### src/rtl/vflag_pkg.sv
// Shared constants and slice helpers for the vector flag read-bypass stage.
package vflag_pkg;

  localparam int unsigned NUMLANES_DEF    = 2;
  localparam int unsigned WIDTH_DEF       = 4;
  localparam int unsigned LOG2NUMREGS_DEF = 9;
  localparam int unsigned CNTW_DEF        = 16;

  // LSB of lane `lane` inside a packed per-lane bus whose slices are `w` bits wide.
  function automatic int unsigned lane_lsb(int unsigned lane, int unsigned w);
    return lane * w;
  endfunction

endpackage

### src/rtl/vflag_bypass_lane.sv
// One read port of one lane: captures same-cycle write hits and muxes the
// written flags over the regfile's stale output on the following cycle.
module vflag_bypass_lane
  import vflag_pkg::*;
#(
  parameter int unsigned WIDTH       = WIDTH_DEF,
  parameter int unsigned LOG2NUMREGS = LOG2NUMREGS_DEF
) (
  input  logic                   clk,
  input  logic                   resetn,
  input  logic [LOG2NUMREGS-1:0] rd_reg,
  input  logic                   rd_en,
  input  logic [LOG2NUMREGS-1:0] wr_reg,
  input  logic [WIDTH-1:0]       wr_data,
  input  logic                   wr_en,
  input  logic [WIDTH-1:0]       rf_data,
  output logic [WIDTH-1:0]       data_out,
  output logic                   valid,
  output logic                   hit_pulse
);

  logic             hit_q, hit_d;
  logic [WIDTH-1:0] fwd_data_q, fwd_data_d;
  logic             valid_q;

  // wr_en gates the compare so undriven addresses never leak X into hit.
  always_comb begin
    hit_pulse  = rd_en && wr_en && (wr_reg == rd_reg);
    hit_d      = hit_q;
    fwd_data_d = fwd_data_q;
    if (rd_en) begin
      hit_d      = wr_en && (wr_reg == rd_reg);
      fwd_data_d = wr_data;
    end
  end

  always_ff @(posedge clk) begin
    if (resetn) begin
      hit_q      <= 1'b0;
      fwd_data_q <= '0;
      valid_q    <= 1'b0;
    end else begin
      hit_q      <= hit_d;
      fwd_data_q <= fwd_data_d;
      valid_q    <= rd_en;
    end
  end

  always_comb begin
    data_out = hit_q ? fwd_data_q : rf_data;
    valid    = valid_q;
  end

endmodule

### src/rtl/vflag_read_bypass.sv
// Read-after-write bypass for both flag read ports of every lane, with
// saturating counters of how many reads were served from the bypass.
module vflag_read_bypass
  import vflag_pkg::*;
#(
  parameter int unsigned NUMLANES    = NUMLANES_DEF,
  parameter int unsigned WIDTH       = WIDTH_DEF,
  parameter int unsigned LOG2NUMREGS = LOG2NUMREGS_DEF,
  parameter int unsigned CNTW        = CNTW_DEF
) (
  input  logic                            clk,
  input  logic                            resetn,
  input  logic [NUMLANES*LOG2NUMREGS-1:0] a_reg,
  input  logic [NUMLANES-1:0]             a_en,
  input  logic [NUMLANES*LOG2NUMREGS-1:0] b_reg,
  input  logic [NUMLANES-1:0]             b_en,
  input  logic [NUMLANES*LOG2NUMREGS-1:0] c_reg,
  input  logic [NUMLANES*WIDTH-1:0]       c_writedatain,
  input  logic [NUMLANES-1:0]             c_we,
  input  logic [NUMLANES*WIDTH-1:0]       rf_a_readdata,
  input  logic [NUMLANES*WIDTH-1:0]       rf_b_readdata,
  output logic [NUMLANES*WIDTH-1:0]       a_readdataout,
  output logic [NUMLANES*WIDTH-1:0]       b_readdataout,
  output logic [NUMLANES-1:0]             a_valid,
  output logic [NUMLANES-1:0]             b_valid,
  output logic [CNTW-1:0]                 a_fwd_count,
  output logic [CNTW-1:0]                 b_fwd_count
);

  localparam int unsigned     SumW   = CNTW + $clog2(NUMLANES + 1);
  localparam logic [CNTW-1:0] CntMax = '1;

  logic [NUMLANES-1:0] a_hit, b_hit;
  logic [CNTW-1:0]     a_cnt_q, a_cnt_d;
  logic [CNTW-1:0]     b_cnt_q, b_cnt_d;

  for (genvar l = 0; l < NUMLANES; l++) begin : g_lane
    localparam int unsigned AddrLsb = lane_lsb(l, LOG2NUMREGS);
    localparam int unsigned DataLsb = lane_lsb(l, WIDTH);

    vflag_bypass_lane #(
      .WIDTH       (WIDTH),
      .LOG2NUMREGS (LOG2NUMREGS)
    ) u_port_a (
      .clk       (clk),
      .resetn    (resetn),
      .rd_reg    (a_reg[AddrLsb +: LOG2NUMREGS]),
      .rd_en     (a_en[l]),
      .wr_reg    (c_reg[AddrLsb +: LOG2NUMREGS]),
      .wr_data   (c_writedatain[DataLsb +: WIDTH]),
      .wr_en     (c_we[l]),
      .rf_data   (rf_a_readdata[DataLsb +: WIDTH]),
      .data_out  (a_readdataout[DataLsb +: WIDTH]),
      .valid     (a_valid[l]),
      .hit_pulse (a_hit[l])
    );

    vflag_bypass_lane #(
      .WIDTH       (WIDTH),
      .LOG2NUMREGS (LOG2NUMREGS)
    ) u_port_b (
      .clk       (clk),
      .resetn    (resetn),
      .rd_reg    (b_reg[AddrLsb +: LOG2NUMREGS]),
      .rd_en     (b_en[l]),
      .wr_reg    (c_reg[AddrLsb +: LOG2NUMREGS]),
      .wr_data   (c_writedatain[DataLsb +: WIDTH]),
      .wr_en     (c_we[l]),
      .rf_data   (rf_b_readdata[DataLsb +: WIDTH]),
      .data_out  (b_readdataout[DataLsb +: WIDTH]),
      .valid     (b_valid[l]),
      .hit_pulse (b_hit[l])
    );
  end

  // Sum in a wider accumulator so several lanes hitting at the top cannot wrap.
  function automatic logic [CNTW-1:0] sat_add(input logic [CNTW-1:0]     cnt,
                                              input logic [NUMLANES-1:0] hits);
    logic [SumW-1:0] sum;
    sum = SumW'(cnt);
    for (int l = 0; l < NUMLANES; l++) begin
      sum = sum + SumW'(hits[l]);
    end
    return (sum > SumW'(CntMax)) ? CntMax : sum[CNTW-1:0];
  endfunction

  always_comb begin
    a_cnt_d = sat_add(a_cnt_q, a_hit);
    b_cnt_d = sat_add(b_cnt_q, b_hit);
  end

  always_ff @(posedge clk) begin
    if (resetn) begin
      a_cnt_q <= '0;
      b_cnt_q <= '0;
    end else begin
      a_cnt_q <= a_cnt_d;
      b_cnt_q <= b_cnt_d;
    end
  end

  always_comb begin
    a_fwd_count = a_cnt_q;
    b_fwd_count = b_cnt_q;
  end

endmodule

### config.mk
export PLATFORM = asap7
export DESIGN_NAME = vflag_read_bypass
export DESIGN_NICKNAME = d
export VERILOG_FILES = /design/src/rtl/vflag_pkg.sv /design/src/rtl/vflag_bypass_lane.sv /design/src/rtl/vflag_read_bypass.sv
export SDC_FILE = /design/constraint.sdc
export NUM_CORES = 1
export LEC_CHECK = 0
export BUFFER_PORTS_ARGS = -buffer_cell BUFx2_ASAP7_75t_R
export CAP_MARGIN = 40
export CORE_MARGIN = 2
export CORE_UTILIZATION = 25
export CORNER = BC
export CTS_CLUSTER_DIAMETER = 50
export CTS_CLUSTER_SIZE = 16
export DETAILED_ROUTE_END_ITERATION = 10
export PLACE_DENSITY = 0.51
export SKIP_CTS_REPAIR_TIMING = 1
export SLEW_MARGIN = 20
export SYNTH_ARGS = -nofsm -noshare
export SYNTH_HDL_FRONTEND = slang
export SYNTH_SLANG_ARGS = --single-unit
export TNS_END_PERCENT = 1
### constraint.sdc
# times in ps, capacitances in fF
create_clock -name clk -period 423 [get_ports clk]
set_input_delay 42.3 -clock clk [delete_from_list [all_inputs] [get_ports clk]]
set_output_delay 42.3 -clock clk [all_outputs]
set_load 10 [all_outputs]
==> metrics.cfg, run 1 <==
[clocking]
clock_tree.buffer_depth=2
path_clk_slew_ps=21
clk_latency_ps=46
clockRootBuffer=BUFx4
htree_num_levels=2
numCtsBuffers=5
cts.sinks=56
cts_tree=built

[synthesis]
yosysTopAreaCell=DFFHQNx1
syn_area_um2=50.7
netlist_instances=404
synthesis.nets=492
seq_area_frac_synth_pct=32.2
synth_top_area_share_pct=32.2
ys_warn_count=1
ys_types=34
synthTopCellsByArea=DFFHQNx1 (32%), XNOR2x2 (8.5%), OA211x2 (5.5%)
async_flop_share_pct=0
synth_seq_cells=56
synth_area_per_cell_um2=0.126
yosys_most_used_dff=DFFHQNx1

[final_layout]
final_layout_size_suffix_gt1_share_pct=47.0
instances_no_fill=638
fillers=1004
layout_common_cells=BUFx2 (138), INVx1 (63), DFFHQNx1 (56)
register_area_um2=16.3
multi_input_area_um2=30.5
n_antenna_cell=0
final_common_cell=BUFx2
num-nets-final=621
synthToLayoutAreaGrowth_pct=25.8

[pwr]
vdd_drop_max_mv=2.16
clockPowerShare_pct=31.2
p_seq_share_pct=47.9
switching_share_pct=26.3
combPwrFrac_pct=20.9
p_per_area_mw_per_mm2=6760
power.switching_mw=0.114
p_leak_nw=39.2
p_int_mw=0.317

[routing]
wl_per_cell_um=2.14
route.vias.total=4015
drtIter0Drc=95
viasPerCell=6.29
antenna_left=0
wirelength_um=1360
dr.pass1.iters=4
drc_errors=0

[die]
core_um2=199
num_rows=52
fp.dieH_um=18.2
die_x_um=18.2
ioPinCount=138
die-area_um2=333
start_util_pct=25.5

[timing]
finalSetupViolCount=0
tightest_slew_ps=102
fin_crit_sh_pct=65.6
max_freq_mhz=3600
finalWorstSetupSlack_ps=146
grt_setup_unrepaired=no
finalSetupTns_ps=0
drv_slew=0
hold_viol=0
min_period_ps=277
slew_headroom_pct=68.1
fin_skew_ps=2.81

[critical_path]
r2r_slack_ps=189
worstPathArrival_ps=311
reg2reg_depth=7
path_max_fanout=7
cp-start-kind=primary input
cp.required_ps=456
reg2reg_from=a_fwd_count[0]$_SDFF_PP0_
endpoint_kind=register
critPathKind=primary input to register
r2r-end=a_fwd_count[6]$_SDFF_PP0_

[global_routing]
gr-usage-m3_pct=9.21
use_m4_pct=2.78
grt_max_degree=25
grtUsagem2_pct=8.64
grt_use_total_pct=4.85
busiest_layer=M3
grt_pass1_wl_um=2080
grt_overflow=0
grt_pass1_vias=3992

[place]
gp_congestion=0.550
port_buffers=137
place_hpwl_um=1170
pre_cts_slack_ps=95.3
dp_cells=630

[min_path]
min_path_cells=2
hold_end=g_lane[0].u_port_a.valid$_SDFF_PP0_
hp-start=a_en[0]
min_path_type=primary input to register

[status]
outcome=finished, final reports clean

[job]
cap_viol_max_count=0

## synth_stat cells (2+ instances only)
cell type,n
OAI21x1,4
OA211x2,24
XOR2x2,13
OR3x1,20
NAND3x1,2
FAx1,2
AO21x1,27
OAI22x1,4
OR4x1,17
AND5x2,2
XNOR2x2,27
NAND2x1,26
INVx1,63
AOI21x1,8
AO22x1,3
DFFHQNx1,56
OR2x2,11
AO221x1,2
BUFx2,16
OA21x2,13
NOR2x1,27
AND4x1,3
OR5x1,4
AOI211x1,6
OA33x2,2
AND2x2,7
AND3x1,7
AO222x2,2
## cell type report
type                    count  area share, %
multi-input cells         269           47.7
flip-flops and latches     56           25.6
repair buffers            138           15.8
well taps                 104           4.75
inverters                  63           4.32
clock buffers               8           1.78
## kinds of logic (layout without fill, tap and decap cells)
kind of cell	after synthesis	count (layout)	synth area share (%)
XOR/XNOR	40	40	12.7
flip-flops	56	56	32.2
adder cells (fa/ha/maj)	3	3	1.06
buffers and inverters	79	209	7.73
AND/OR/NAND/NOR	131	131	25.0
AO/OA/AOI/OAI	95	95	21.4
## flip-flops by register name (all words and copies together) (netlist names)
name and flops:
a_fwd_count 16, b_fwd_count 16, g_lane.u_port_a.fwd_data_q 8, g_lane.u_port_a.hit_q 2
g_lane.u_port_a.valid 2, g_lane.u_port_b.fwd_data_q 8, g_lane.u_port_b.hit_q 2, g_lane.u_port_b.valid 2
## worst max-delay path by stage
stage          slack, ps      start                         end
2_1_floorplan        126  c_reg[13]  a_fwd_count[12]$_SDFF_PP0_
4_1_cts              147  c_reg[17]   a_fwd_count[6]$_SDFF_PP0_
3_5_place_dp          95  c_reg[17]  a_fwd_count[12]$_SDFF_PP0_
3_3_place_gp          99  c_reg[17]  a_fwd_count[12]$_SDFF_PP0_
6_report             146  c_reg[17]   a_fwd_count[6]$_SDFF_PP0_
5_1_grt              139  c_reg[17]   a_fwd_count[6]$_SDFF_PP0_
## worst max-delay path: stages
cell	delay [ps]
BUFx2	17
XNOR2x2	23
AND4x1	24
AND5x2	34
FAx1	23
OR3x1	39
OR2x2	25
OR3x1	40
AND5x1	31
AOI211x1	10
## routing by layer
| metal | wire length, um | vias to the layer above |
|---|---|---|
| M4 | 142 | 95 |
| M2 | 462 | 2071 |
| M5 | 136 | 0 |
| M3 | 621 | 218 |
| M6 | 0 | 0 |
| M7 | 0 | - |
| M1 | - | 1631 |
## power by group through the flow
stage | Sequential, mW | Clock (mW) | Combinational (mW)
after floorplan | 0.214 | 0 | 0.0601
after global placement | 0.214 | 0 | 0.0901
after detailed placement | 0.214 | 0 | 0.0907
after CTS | 0.206 | 0.137 | 0.0909
after global routing | 0.207 | 0.143 | 0.0939
final | 0.206 | 0.135 | 0.0901
## metrics by stage
stage / hold slack (ps) / total power, mW / util [%] / cell area (um2)
5_1_grt: 10.7 / 0.443 / 32.1 / 63.8
2_1_floorplan: 37.8 / 0.274 / - / 50.7
3_3_place_gp: 38.7 / 0.304 / 31.5 / 62.7
3_5_place_dp: 39.3 / 0.305 / 31.5 / 62.7
4_1_cts: 11.0 / 0.434 / 32.1 / 63.8
6_report: 12.7 / 0.431 / 32.1 / 63.8
No activity file was read; power rests on OpenSTA's default activity.
==> inputs of run 2 (changes only) <==
==> constraint.sdc (replaced) <==
# times in ps, capacitances in fF
create_clock -name clk -period 276 [get_ports clk]
set_input_delay 27.6 -clock clk [delete_from_list [all_inputs] [get_ports clk]]
set_output_delay 27.6 -clock clk [all_outputs]
set_load 10 [all_outputs]
==> metrics.cfg, run 2 (synthesis gave the netlist of run 1 again) <==
[die]
ioPinCount=138
start_util_pct=25.5
die_x_um=18.2
die-area_um2=333
core_um2=199
fp.dieH_um=18.2
num_rows=52

[global_routing]
grt_overflow=0
grt_pass1_vias=3935
grt_use_total_pct=4.80
grt_pass1_wl_um=2070
grt_max_degree=25

[critical_path]
reg2reg_depth=6
endpoint_kind=register
path_max_fanout=6
crit_chain=BUFx2, XNOR2x2, AND4x1, AND5x2, FAx1, OR3x1, BUFx3, OR3x1, BUFx3, OR4x1, AOI21x1
crit_path_top_delay_cell=AND5x2
cp.required_ps=309
path_buf_inv=3
critPathKind=primary input to register
path_delay_family=simple AND/OR/NAND/NOR gates
reg2reg_from=b_fwd_count[4]$_SDFF_PP0_
r2r_slack_ps=58
max_stage_delay_ps=35
worst-path-stages=11
cp-start-kind=primary input
r2r-end=b_fwd_count[8]$_SDFF_PP0_
worstPathArrival_ps=263

[timing]
max_freq_mhz=4350
fin_skew_ps=3.24
tightest_slew_ps=72.0
fin_crit_sh_pct=83.3
drv_slew=0
slew_headroom_pct=77.5
grt_setup_unrepaired=no
finalSetupViolCount=0
min_period_ps=230
hold_viol=0
finalWorstSetupSlack_ps=46.2

[place]
gp_congestion=0.537
place_hpwl_um=1170
port_buffers=137
pre_cts_slack_ps=-9.16

[routing]
wl_per_cell_um=2.01
drc_errors=0
wl_m3_um=570
wirelength_um=1350
routed-wl-m4_um=167
wl_m2_um=529
antenna_left=0
drtIter0Drc=57
dr.pass1.iters=4
route.vias.total=4067
viasPerCell=6.07

[clocking]
clockRootBuffer=BUFx4
path_clk_slew_ps=22
htree_num_levels=2
cts.sinks=56
numCtsBuffers=5
cts_tree=built
clock_tree.buffer_depth=2
clk_latency_ps=47

[min_path]
hp-start=c_writedatain[0]
hold_end=g_lane[0].u_port_a.fwd_data_q[0]$_SDFFE_PP0P_
min_path_cells=2
min_path_type=primary input to register

[final_layout]
layout_common_cells=BUFx2 (147), INVx1 (63), DFFHQNx1 (56)
num-nets-final=654
synthToLayoutAreaGrowth_pct=30.4
n_antenna_cell=0
final_common_cell=BUFx2
final_layout_size_suffix_gt1_share_pct=50.0
fillers=993

[pwr]
finalPower_mw=0.609
p_leak_nw=41.6
vdd_drop_max_mv=2.49
p_per_area_mw_per_mm2=9210

[job]
cap_viol_max_count=0

[status]
outcome=finished, final reports clean

run 2: changes by cell type in the layout (fill, tap and decap cells not counted):
cell | previous run | this run
INVx3 | 0 | 2
BUFx2 | 138 | 147
BUFx24 | 1 | 0
BUFx6f | 0 | 1
BUFx4f | 1 | 0
BUFx3 | 1 | 23
run 2: metal layers:
layer	vias to the layer above	GRT usage (%)	share of wire, %
M7	-	0	0
M6	0	0	0
M5	0	2.08	6.1
M4	65	3.50	12
M3	221	8.41	42
M2	2085	9.77	39
M1	1696	-	-
run 2: worst max path at each step:
stage | from | to | slack, ps
detailed placement | c_reg[13] | b_fwd_count[15]$_SDFF_PP0_ | -9
CTS | c_reg[13] | b_fwd_count[15]$_SDFF_PP0_ | 46
global route | c_reg[13] | b_fwd_count[15]$_SDFF_PP0_ | 39
floorplan | c_reg[13] | a_fwd_count[12]$_SDFF_PP0_ | 0.7
finish | c_reg[13] | a_fwd_count[15]$_SDFF_PP0_ | 46
global placement | c_reg[13] | b_fwd_count[15]$_SDFF_PP0_ | -4
run 2: metrics by stage:
stage          instance area (um2)  setup TNS [ps]  util (%)  hold slack, ps  instances
3_3_place_gp                  64.7           -22.8      32.6            39.3        653
5_1_grt                       66.1               0      33.3           0.189        670
6_report                      66.1               0      33.3            2.69        670
3_5_place_dp                  64.7           -59.7      32.6            39.9        653
2_1_floorplan                 50.7               0         -            30.6        404
4_1_cts                       65.4               0      32.9           -2.31        660
run 2: layout make-up:
class,instances,area (um2),area share (%)
sequential,56,16.3,24.7
clock inverter,2,0.146,0.221
tap,104,3.03,4.59
clock buffer,5,0.510,0.772
multi-input combinational,269,30.5,46.1
timing repair buffer,171,12.9,19.5
inverter,63,2.76,4.17
run 2: power breakdown:
part | internal (mW) | switching (mW)
combinational | 0.0771 | 0.0686
sequential | 0.310 | 0.00567
clock | 0.0481 | 0.0989
total | 0.435 | 0.173
